**config.mk**
```make
export PLATFORM = ihp-sg13g2
export DESIGN_NAME = karatsuba_mul_iter
export DESIGN_NICKNAME = d
export VERILOG_FILES = /design/src/rtl/karatsuba_mul_iter.sv
export SDC_FILE = /design/constraint.sdc
export NUM_CORES = 1
export LEC_CHECK = 0
export ABC_AREA = 1
export BUFFER_PORTS_ARGS = -buffer_cell sg13g2_buf_2
export CAP_MARGIN = 20
export CORE_AREA = 20 20 340 343
export CTS_CLUSTER_SIZE = 4
export DETAILED_ROUTE_END_ITERATION = 10
export DIE_AREA = 0 0 360 363
export PLACE_DENSITY = 0.74
export SYNTH_ARGS = -nofsm -noshare
export SYNTH_HDL_FRONTEND = slang
export SYNTH_SLANG_ARGS = --single-unit
export TNS_END_PERCENT = 20
```
**constraint.sdc**
```tcl
create_clock -name i_clk -period 5.3 [get_ports i_clk]
set_input_delay 0.265 -clock i_clk [delete_from_list [all_inputs] [get_ports i_clk]]
set_output_delay 0.265 -clock i_clk [all_outputs]
set_load 0.005 [all_outputs]
```
**src/rtl/karatsuba_mul_iter.sv**
```systemverilog
// Iterative Karatsuba multiplier / multiply-accumulator.
// One shared half-width multiplier pipeline computes the three Karatsuba
// partial products in consecutive cycles. The results are then combined into a
// 2*WIDTH-bit product, which is either stored or added to the previous result.
module karatsuba_mul_iter #(
  parameter int unsigned WIDTH      = 32,
  parameter int unsigned MUL_STAGES = 2
) (
  input  logic                 i_clk,
  input  logic                 i_rst,
  input  logic                 i_start,
  input  logic                 i_acc,
  input  logic [WIDTH-1:0]     i_x,
  input  logic [WIDTH-1:0]     i_y,
  output logic                 o_busy,
  output logic                 o_done,
  output logic [2*WIDTH-1:0]   o_o,
  output logic                 o_carry
);

  localparam int unsigned H  = WIDTH / 2;
  localparam int unsigned PW = 2 * H + 2;   // partial-product width
  localparam int unsigned W2 = 2 * WIDTH;

  typedef enum logic [2:0] {
    S_IDLE,
    S_ISSUE_LO,
    S_ISSUE_HI,
    S_ISSUE_MID,
    S_WAIT,
    S_COMBINE
  } state_t;

  // Identifies which partial product occupies a multiplier pipeline slot.
  typedef enum logic [1:0] {
    TAG_NONE,
    TAG_LO,
    TAG_HI,
    TAG_MID
  } tag_t;

  state_t             r_state;
  state_t             w_next;

  logic [WIDTH-1:0]   r_a;
  logic [WIDTH-1:0]   r_b;
  logic               r_acc;

  logic [H-1:0]       w_a0;
  logic [H-1:0]       w_a1;
  logic [H-1:0]       w_b0;
  logic [H-1:0]       w_b1;

  logic [H:0]         w_op_a;
  logic [H:0]         w_op_b;
  tag_t               w_tag;
  logic [PW-1:0]      w_prod;

  logic [PW-1:0]      r_pp   [MUL_STAGES];
  tag_t               r_ptag [MUL_STAGES];
  logic [PW-1:0]      w_ret;
  tag_t               w_ret_tag;

  logic [2*H-1:0]     r_lo;
  logic [2*H-1:0]     r_hi;
  logic [PW-1:0]      r_midp;

  logic [PW-1:0]      w_mid;
  logic [W2-1:0]      w_p;
  logic [W2:0]        w_sum;

  assign w_a0 = r_a[H-1:0];
  assign w_a1 = r_a[WIDTH-1:H];
  assign w_b0 = r_b[H-1:0];
  assign w_b1 = r_b[WIDTH-1:H];

  assign o_busy = (r_state != S_IDLE);

  // FSM state register.
  always_ff @(posedge i_clk) begin
    if (i_rst) begin
      r_state <= S_IDLE;
    end else begin
      r_state <= w_next;
    end
  end

  // Next-state logic. WAIT ends when the MID product leaves the pipeline.
  always_comb begin
    w_next = r_state;
    case (r_state)
      S_IDLE:      if (i_start) w_next = S_ISSUE_LO;
      S_ISSUE_LO:  w_next = S_ISSUE_HI;
      S_ISSUE_HI:  w_next = S_ISSUE_MID;
      S_ISSUE_MID: w_next = S_WAIT;
      S_WAIT:      if (w_ret_tag == TAG_MID) w_next = S_COMBINE;
      S_COMBINE:   w_next = S_IDLE;
      default:     w_next = S_IDLE;
    endcase
  end

  // Capture the operands and the mode on the accepting edge.
  always_ff @(posedge i_clk) begin
    if (!i_rst && r_state == S_IDLE && i_start) begin
      r_a   <= i_x;
      r_b   <= i_y;
      r_acc <= i_acc;
    end
  end

  // Select operands for the shared multiplier according to the issue state.
  always_comb begin
    w_op_a = '0;
    w_op_b = '0;
    w_tag  = TAG_NONE;
    case (r_state)
      S_ISSUE_LO: begin
        w_op_a = {1'b0, w_a0};
        w_op_b = {1'b0, w_b0};
        w_tag  = TAG_LO;
      end
      S_ISSUE_HI: begin
        w_op_a = {1'b0, w_a1};
        w_op_b = {1'b0, w_b1};
        w_tag  = TAG_HI;
      end
      S_ISSUE_MID: begin
        w_op_a = {1'b0, w_a0} + {1'b0, w_a1};
        w_op_b = {1'b0, w_b0} + {1'b0, w_b1};
        w_tag  = TAG_MID;
      end
      default: ;
    endcase
  end

  assign w_prod = {{(H+1){1'b0}}, w_op_a} * {{(H+1){1'b0}}, w_op_b};

  // Multiplier pipeline tags. Reset empties every slot, dropping in-flight work.
  always_ff @(posedge i_clk) begin
    if (i_rst) begin
      for (int unsigned i = 0; i < MUL_STAGES; i++) r_ptag[i] <= TAG_NONE;
    end else begin
      r_ptag[0] <= w_tag;
      for (int unsigned i = 1; i < MUL_STAGES; i++) r_ptag[i] <= r_ptag[i-1];
    end
  end

  // Multiplier pipeline data. The tags qualify it, so it needs no reset.
  always_ff @(posedge i_clk) begin
    r_pp[0] <= w_prod;
    for (int unsigned i = 1; i < MUL_STAGES; i++) r_pp[i] <= r_pp[i-1];
  end

  assign w_ret     = r_pp[MUL_STAGES-1];
  assign w_ret_tag = r_ptag[MUL_STAGES-1];

  // Collect the returning partial products by tag.
  always_ff @(posedge i_clk) begin
    case (w_ret_tag)
      TAG_LO:  r_lo   <= w_ret[2*H-1:0];
      TAG_HI:  r_hi   <= w_ret[2*H-1:0];
      TAG_MID: r_midp <= w_ret;
      default: ;
    endcase
  end

  // Karatsuba recombination followed by the optional accumulate.
  always_comb begin
    w_mid = r_midp - {2'b00, r_lo} - {2'b00, r_hi};
    w_p   = {{(W2-2*H){1'b0}}, r_lo}
          + ({{(W2-PW){1'b0}}, w_mid} << H)
          + ({{(W2-2*H){1'b0}}, r_hi} << WIDTH);
    w_sum = {1'b0, w_p} + (r_acc ? {1'b0, o_o} : '0);
  end

  // Result registers and the completion pulse.
  always_ff @(posedge i_clk) begin
    if (i_rst) begin
      o_o     <= '0;
      o_carry <= 1'b0;
      o_done  <= 1'b0;
    end else begin
      o_done <= (r_state == S_COMBINE);
      if (r_state == S_COMBINE) begin
        {o_carry, o_o} <= w_sum;
      end
    end
  end

endmodule

```
# Word-level counts from Yosys, hierarchy flattened
# Memory sizes are Yosys's and may differ from the RTL's.
# Index checks and enable logic that the tools add are counted.
# word_totals
out_inout_bits,67
input_bits,68
latch_bits,0
rom_bits,0
word_cells,50
mem_bits_rw,72
n_memories,2
ff_bits,232
# memory_table
name,words,width,read_ports,rd_ports_with_merged_regs,write_ports,line,rtl
r_pp,2,34,2,0,2,59,logic [PW-1:0] r_pp [MUL_STAGES];
r_ptag,2,2,2,0,2,60,tag_t r_ptag [MUL_STAGES];
# op_classes
n_div,0
mux,12
reduce_logical,6
mul,1
bitwise_logic,2
add_sub_neg,7
n_shift,0
order_cmp,0
eq_ne,10
# op_table
operator,count
$pmux W17 S3,2
$sub A34 B32 Y34,2
$add A64 B64 Y65,1
$add A51 B64 Y64,1
$mux W64,1
$add A32 B50 Y51,1
$add A16 B16 Y17,2
$mul A17 B17 Y34,1
$pmux W3 S5,1
$eq A3 B2 Y1 const B,2
$eq A3 B3 Y1 const B,2
$mux W3,2
$pmux W2 S3,1
$eq A2 B2 Y1 const B,2
$mux W2,2
$ne A2 B2 Y1 const B,2
$eq A3 B1 Y1 const B,1
$logic_not A3 Y1,1
$mux W1,3
$reduce_bool A3 Y1,1
$eq A2 B1 Y1 const B,1
$logic_and A1 B1 Y1,2
$or A1 B1 Y1,2
$reduce_and A2 Y1,1
$logic_not A1 Y1,1

# Longest topological paths before layout
# Gate-level depths: netlist of run 1.
# depth
depth_word,5
depth_mapped,70
ltp_nobuf,69

# Worst setup path after synthesis of run 1
# Ideal clock, no wire load.
# synth_path
path_type,reg2reg
start,register r_lo[2]
end,register o_o[63]
setup_time_ns,0.122
arrival_time_ns,4.485
synth_period_minus_slack_ns,4.607
path_slack_ns,0.693
path_stages_with_launch,61
path_buffers,6
t_required_ns,5.178
cell_sequence,dfrbpq_1 > buf_8 > xnor2_1 > nand2b_1 > nand2_1 > xnor2_1 > nand2_2 > nand3_1 > nand3_1 > nand3_1 > nand3_1 > nand2_2 > nand3_1 > nand2_2 > nand2_1 > nand2_2 > nand2_1 > nand2_1 > [... 25 more ...] > nand3_1 > buf_4 > nor2_2 > nand3_1 > buf_8 > nand3b_1 > buf_4 > inv_4 > nand3_1 > buf_4 > nand3b_1 > nand2b_1 > xor2_1 > xnor2_1 > nor2b_1 > nand2_1 > nand2_1 > a21oi_1
# synth_between
elab_chain_len,5
# synth_rtl
item,line,rtl
from (decl),64,logic [2*H-1:0] r_lo;
from (signal assigned),160,TAG_LO: r_lo <= w_ret[2*H-1:0];
$sub A34 B32 Y34 (2 in series),169,"w_mid = r_midp - {2'b00, r_lo} - {2'b00, r_hi};"
$add A32 B50 Y51 (*),171,"+ ({{(W2-PW){1'b0}}, w_mid} << H)"
$add A51 B64 Y64 (*),172,"+ ({{(W2-2*H){1'b0}}, r_hi} << WIDTH);"
$add A64 B64 Y65 (*),173,"w_sum = {1'b0, w_p} + (r_acc ? {1'b0, o_o} : '0);"
to (signal assigned),185,"{o_carry, o_o} <= w_sum;"
to (decl),17,"output logic [2*WIDTH-1:0] o_o,"
# Mark *: on every way between the ends. The rest lies on a longest branch, timed or not.
# A chain may end at the register's enable or synchronous reset.

==> results of run 1 <==
cells by family after synthesis:
logic type	Yosys count	synth area share, %
simple gates	2520	36.3
other cells	1	0.0130
buf+inv	696	9.86
xor+xnor	556	14.5
compound gates	623	10.7
mux	58	1.89
flops	304	26.7
critical path, delay by kind of cell (launching register included):
kind	cells	cell delay, ns
simple gates	33	2.61
buf+inv	1	0.12
flops	1	0.19
compound gates	3	0.47
xor+xnor	11	1.76
stage by stage:
| stage | cells | util, % | hold WS (ns) | TNS, ns | area (um^2) |
|---|---|---|---|---|---|
| finish | 5338 | 62.2 | 0.115 | 0 | 63100 |
| global route | 5338 | 62.2 | 0.0341 | -4.48 | 63100 |
| CTS | 5249 | 61.2 | 0.0198 | 0 | 62100 |
| detailed placement | 5152 | 56.9 | 0.184 | 0 | 57700 |
| global placement | 5152 | 56.9 | 0.184 | 0 | 57700 |
| floorplan | 5061 | - | 0.184 | 0 | 58000 |
sequential cells by signal, indices dropped and copies added (netlist names):
signal and count:
r_pp 68, o_o 64, r_midp 34, r_a 32, r_b 32, r_hi 32, r_lo 32, r_ptag 4
r_state 3, o_carry 1, o_done 1, r_acc 1
worst min-delay path by stage:
stage                     start     endpoint  slack, ns  cells after the start
CTS                       i_acc        r_acc       0.02                      3
detailed placement  r_pp[0][12]  r_pp[0][46]       0.18                      0
global placement     r_pp[0][9]  r_pp[0][43]       0.18                      0
finish                  i_y[11]      r_b[11]       0.11                      3
floorplan            r_pp[0][0]  r_pp[0][34]       0.18                      0
global route            i_y[11]      r_b[11]       0.03                      3
synth_stat cells (all sizes together):
library cell and n:
nand4 15, and3 2, nand2 1325, a221oi 1, mux2 58, tiehi 1, o21ai 270, nor2 442
dfrbpq 304, inv 475, xnor2 263, nand3 316, or2 13, nand3b 28, a22oi 84, buf 220
a21oi 221, xor2 293, and2 55, nor3 29, dlygate4sd2 1, nand2b 160, nor2b 135, a21o 47
metal layers:
| metal | vias to the layer above | GRT usage [%] |
|---|---|---|
| Metal1 | 16000 | - |
| Metal2 | 12700 | 24.3 |
| Metal3 | 582 | 16.3 |
| Metal4 | 11 | 0.344 |
| Metal5 | - | 0 |
layout make-up:
type	instances	area [um^2]
clock buffer	97	4400
fill	5612	38400
inverter	475	2670
multi-input combinational	3757	35600
sequential	304	14900
tie	304	2210
timing repair buffer	401	3340
what timing repair did:
action,4_1_cts,5_1_grt
setup endpoints to repair,0,20
setup buffers,0,89
resized for setup,0,76
where the power goes:
group | total [uW] | internal (uW) | switching [uW]
clock network | 3600 | 2640 | 957
logic | 10300 | 4090 | 6240
registers | 4360 | 3980 | 379
==> metrics, run 1 <==
Detailed Routing Iterations Pass 1 4; Yosys cell types 37; Tapcells 0; Clk pin slew, worst setup/hold paths 0.02 ns; outcome complete, but fails checks; top cells by area, synth dfrbpq_1 (27%), nand2_1 (16%), xor2_1 (7.6%), xnor2_1 (6.8%), nor2_1 (5.6%); final period utilization 99.9%; CTS tree done; Crit path arrival time 5.50 ns; leakage power total 2.73 uW; DR vias/cell 5.50; RSZ-0062 raised after global routing yes; CP max FO 6; clock skew 0.0198 ns; DP Wirelength 84200 um; Hold Path Class in -> reg; Final min period 5.29 ns; CTS buffer count 93; Routed Antenna Nets 0; H-tree depth 4; area grow syn2layout 13.2%; Worst Slack Setup Final 0.00745 ns; vias in the first global route 27900; Yosys top cell by area dfrbpq_1; Most common cell on crit path nand2_2; WL Metal2 53300 um; initial antenna violation count 0; NumNets Final 5404; # DRC 0; CTS Hold Buffers Added 0; Syn. warnings 1; Hold Vio Cnt, Final 0; CP Capture Type flop; worst rel slew slack 69.9%; fmax 189 MHz; Initial Util 55.0%; first-pass GRT wire length 162000 um; # setup viols final 0; highest metal used Metal5; GP Congestion 0.515; cell count after synthesis 4758; # clock sinks 304; commonest non-fill, non-tap cell in the layout nand2_1; worst r2r path cells 48; initial DRC count 1349; worst path required time 5.50 ns; most frequent cells in the layout nand2_1 (1186), inv_1 (453), nor2_1 (421), nand3_1 (316), tiehi (304); Peak VDD IR 15.8 mV; via total after detailed routing 29400; Die X 360 um; #FFs+latches synth 304; Overall Power 18300 uW; DR WL Metal4 4920 um; Port Buffers 134; maxcap violations 0; register area share after synthesis 26.7%; Worst-Skew Late Latency 0.34 ns; failing checks max-fanout violations; CTS root buf buf_16; CP startpoint kind flop; Routed Metal3 length 44500 um; cell area after synthesis 55800 um^2; Ports 135; R2R Setup Slk 0.007 ns; Die Height 363 um; max-fanout violation count 1; Mean Syn Cell Area 11.7 um^2; Post-Route WL 103000 um; core footprint 102000 um^2; critical path class reg -> reg; largest net degree at the start of global routing 17; Final Max Slew Viols 0; Max stage delay on crit path 0.19 ns; share of cells above drive strength 1 9.10%; total gr overflow 0; FP Rows 84; crit path from r_b[16]; pwr dens 290 nW/um^2; FF-to-FF End r_pp[0][33]; routed len/inst 19.3 um; slowest cell on the critical path dfrbpq_2; crit path to r_pp[0][33]; Tot GR Track Use 10.0%; top-area cell type share of the netlist area 26.7%; r2r startpoint r_b[16]; Place WS 0.0689 ns; worst slew pin tran 0.755 ns; Max clock buf depth 3; ant diodes 0; Die Area 131000 um^2
No activity file was read; power rests on OpenSTA's default activity.
==> inputs of run 2 (changes only) <==
--- a/config.mk
+++ b/config.mk
@@ -5,14 +5,13 @@
 export SDC_FILE = /design/constraint.sdc
 export NUM_CORES = 1
 export LEC_CHECK = 0
-export ABC_AREA = 1
 export BUFFER_PORTS_ARGS = -buffer_cell sg13g2_buf_2
 export CAP_MARGIN = 20
-export CORE_AREA = 20 20 340 343
+export CORE_AREA = 20 20 395 398
 export CTS_CLUSTER_SIZE = 4
 export DETAILED_ROUTE_END_ITERATION = 10
-export DIE_AREA = 0 0 360 363
-export PLACE_DENSITY = 0.74
+export DIE_AREA = 0 0 415 418
+export PLACE_DENSITY = 0.73
 export SYNTH_ARGS = -nofsm -noshare
 export SYNTH_HDL_FRONTEND = slang
 export SYNTH_SLANG_ARGS = --single-unit
==> run 2 against run 1 <==
  * Highest routed layer unchanged
  * Final area rose by 48%
  * Worst setup slack lost 0.66 ns
  * Synthesized cell count grew 36%
  * Register-to-register slack worse by 0.66 ns
  * Non-clock buffer count rose by 1852
  * The run ends with max-fanout violations, negative setup slack unresolved
  * Core utilization rose by 4.5 points
  * Worst hold slack improved by 0.0033 ns
==> metrics, run 2 <==
largest net degree at the start of global routing 17 (unchanged); vias in the first global route 45300 (was 27900); DP Wirelength 150000 um (was 84200 um); Mean Syn Cell Area 11.8 um^2 (was 11.7 um^2); worst rel slew slack 68.5% (was 69.9%); register area share after synthesis 19.4% (was 26.7%); Fin Hold WS 0.118 ns (was 0.115 ns); Synth Flop Type dfrbpq_1 (unchanged); Yosys top cell by area dfrbpq_1 (unchanged); Tot GR Track Use 13.3% (was 10.0%); # setup viols final 22 (was 0); Multi-input gate area 53000 um^2 (was 35600 um^2); # clock sinks 304 (unchanged); CTS tree done (unchanged); Routed Antenna Nets 0 (unchanged); area grow syn2layout 21.9% (was 13.2%); first-pass GRT wire length 288000 um (was 162000 um); Crit path arrival time 6.16 ns (was 5.50 ns); Port Buffers 134 (unchanged); outcome complete, but fails checks (unchanged); most frequent cells in the layout buf_1 (1850), o21ai_1 (673), nand2_1 (662), nor2_1 (580), xnor2_1 (549) (was nand2_1 (1186), inv_1 (453), nor2_1 (421), nand3_1 (316), tiehi (304)); largest family of logic cells by synthesized area simple AND/OR/NAND/NOR gates (unchanged); DR vias/cell 5.98 (was 5.50); Tapcells 0 (unchanged); worst slew pin tran 0.789 ns (was 0.755 ns); core footprint 140000 um^2 (was 102000 um^2); FF/Latch Area 14900 um^2 (about the same); Worst Slack Setup Final -0.657 ns (was 0.00745 ns); # DRC 0 (unchanged); placed insts 7961 (was 5152); H-tree depth 4 (unchanged); ant diodes 0 (unchanged); biggest regs r_pp: 68 flops, o_o: 64 flops, r_midp: 34 flops (unchanged); CP max FO 8 (was 6); routed len/inst 22.5 um (was 19.3 um); total gr overflow 0 (unchanged); Die X 415 um (was 360 um); GP Congestion 0.532 (was 0.515); clock skew 0.0287 ns (was 0.0198 ns); slowest cell on the critical path a221oi_1 (was dfrbpq_2); FP Rows 99 (was 84); synth cell count leaders o21ai_1 (673), nand2_1 (669), nor2_1 (587) (was nand2_1 (1213), inv_1 (455), nor2_1 (431)); fillcell total 7368 (was 5612); CP Capture Type flop (unchanged); simple-gate share of the synthesized area 28.2% (was 36.3%); Max clock buf depth 3 (unchanged); final period utilization 112% (was 99.9%); most frequent cell after synthesis o21ai_1 (was nand2_1); Detailed Routing Iterations Pass 1 5 (was 4); Yosys cell types 42 (was 37); Worst-Skew Late Latency 0.35 ns (was 0.34 ns); post-synthesis xor/xnor area fraction 14.4% (was 14.5%); Die Height 418 um (was 363 um); largest reg by FF count r_pp (unchanged); Final min period 5.96 ns (was 5.29 ns); top-area cell type share of the netlist area 19.4% (was 26.7%); initial antenna violation count 0 (unchanged); CP startpoint kind flop (unchanged); failing checks max-fanout violations, negative setup slack (was max-fanout violations); Non-Filler Instances 8277 (was 5338); Max stage delay on crit path 0.23 ns (was 0.19 ns); Syn. warnings 1 (unchanged); NumNets Final 8339 (was 5404); commonest non-fill, non-tap cell in the layout buf_1 (was nand2_1); top cells by area, synth dfrbpq_1 (19%), xnor2_1 (10%), o21ai_1 (8.0%), nand2_1 (6.3%), a21oi_1 (5.8%) (was dfrbpq_1 (27%), nand2_1 (16%), xor2_1 (7.6%), xnor2_1 (6.8%), nor2_1 (5.6%)); maxcap violations 0 (unchanged); RSZ-0062 raised after global routing yes (unchanged); cell count after synthesis 6494 (was 4758); fmax 168 MHz (was 189 MHz); #FFs+latches synth 304 (unchanged); cell area after synthesis 76700 um^2 (was 55800 um^2); Final Max Slew Viols 0 (unchanged); compound-cell area share of the yosys netlist 21.5% (was 10.7%); Die Area 173000 um^2 (was 131000 um^2); via total after detailed routing 49500 (was 29400); Hold Vio Cnt, Final 0 (unchanged); Place WS -0.455 ns (was 0.0689 ns); CTS root buf buf_16 (unchanged); max reg flops 68 (unchanged); setup TNS -9.01 ns (was 0 ns); worst path required time 5.50 ns (about the same); max-fanout violation count 1 (unchanged); Initial Util 54.7% (was 55.0%); share of cells above drive strength 1 7.19% (was 9.10%); Most common cell on crit path buf_1 (was nand2_2); CTS buffer count 93 (unchanged); initial DRC count 3772 (was 1349); Ports 135 (unchanged); mux cell area share after synthesis 4.57% (was 1.89%); Post-Route WL 186000 um (was 103000 um); Clk pin slew, worst setup/hold paths 0.02 ns (about the same); critical path class reg -> reg (unchanged); Hold Path Class in -> reg (unchanged)
-- run 2: path summary, 6_finish.rpt --
kind | from | end | slack (ns) | depth (start not counted)
max | r_midp[0] | o_o[41] | -0.66 | 57
min | i_x[16] | r_a[16] | 0.12 | 2
max reg2reg | r_midp[0] | o_o[41] | -0.66 | 57
min reg2reg | r_pp[0][13] | r_pp[0][47] | 0.18 | 0
-- run 2: logic make-up after synthesis --
group / count (synthesis)
AO/OA/AOI/OAI: 1629
other: 1
XOR/XNOR: 762
buffers and inverters: 1085
flip-flops: 304
multiplexers: 193
AND/OR/NAND/NOR: 2520
-- run 2: layer usage --
metal | global-route usage, % | wire [um] | vias up
Metal1 | - | - | 25100
Metal2 | 33.6 | 92000 | 21900
Metal3 | 19.8 | 75100 | 2341
Metal4 | 1.36 | 18600 | 33
Metal5 | 0 | 250 | -
-- run 2: area by class of cell --
class                           instances  area share [%]
Tie cell                              304            2.36
Sequential cell                       304            15.9
Multi-Input combinational cell       5104            56.7
Inverter                              211            1.24
Timing Repair Buffer                 2253            19.1
Clock buffer                          101            4.74
-- run 2: critical path, delay by kind of cell, from the launching register on --
kind	cells	cell delay, ns
AO/OA/AOI/OAI	19	2.15
buffers and inverters	27	2.12
AND/OR/NAND/NOR	9	1.13
XOR/XNOR	2	0.23
flip-flops	1	0.19
-- run 2: timing repair --
item,CTS,global route
setup endpoints to repair,17,26
gates resized for setup,44,39
pin swaps,112,75
hold endpoints to repair,0,29
hold buffers,0,29
setup buffers,104,84
-- run 2: through the flow --
step | util [%] | instance area, um^2
after global placement | 61.9 | 86800
after detailed placement | 61.9 | 86800
final | 66.7 | 93500
after global routing | 66.7 | 93500
after floorplan | - | 78900
after CTS | 65.8 | 92200
Power of run 2 is not shown: default switching activity piles up to over one toggle a cycle in this logic, so the estimate is an artifact.
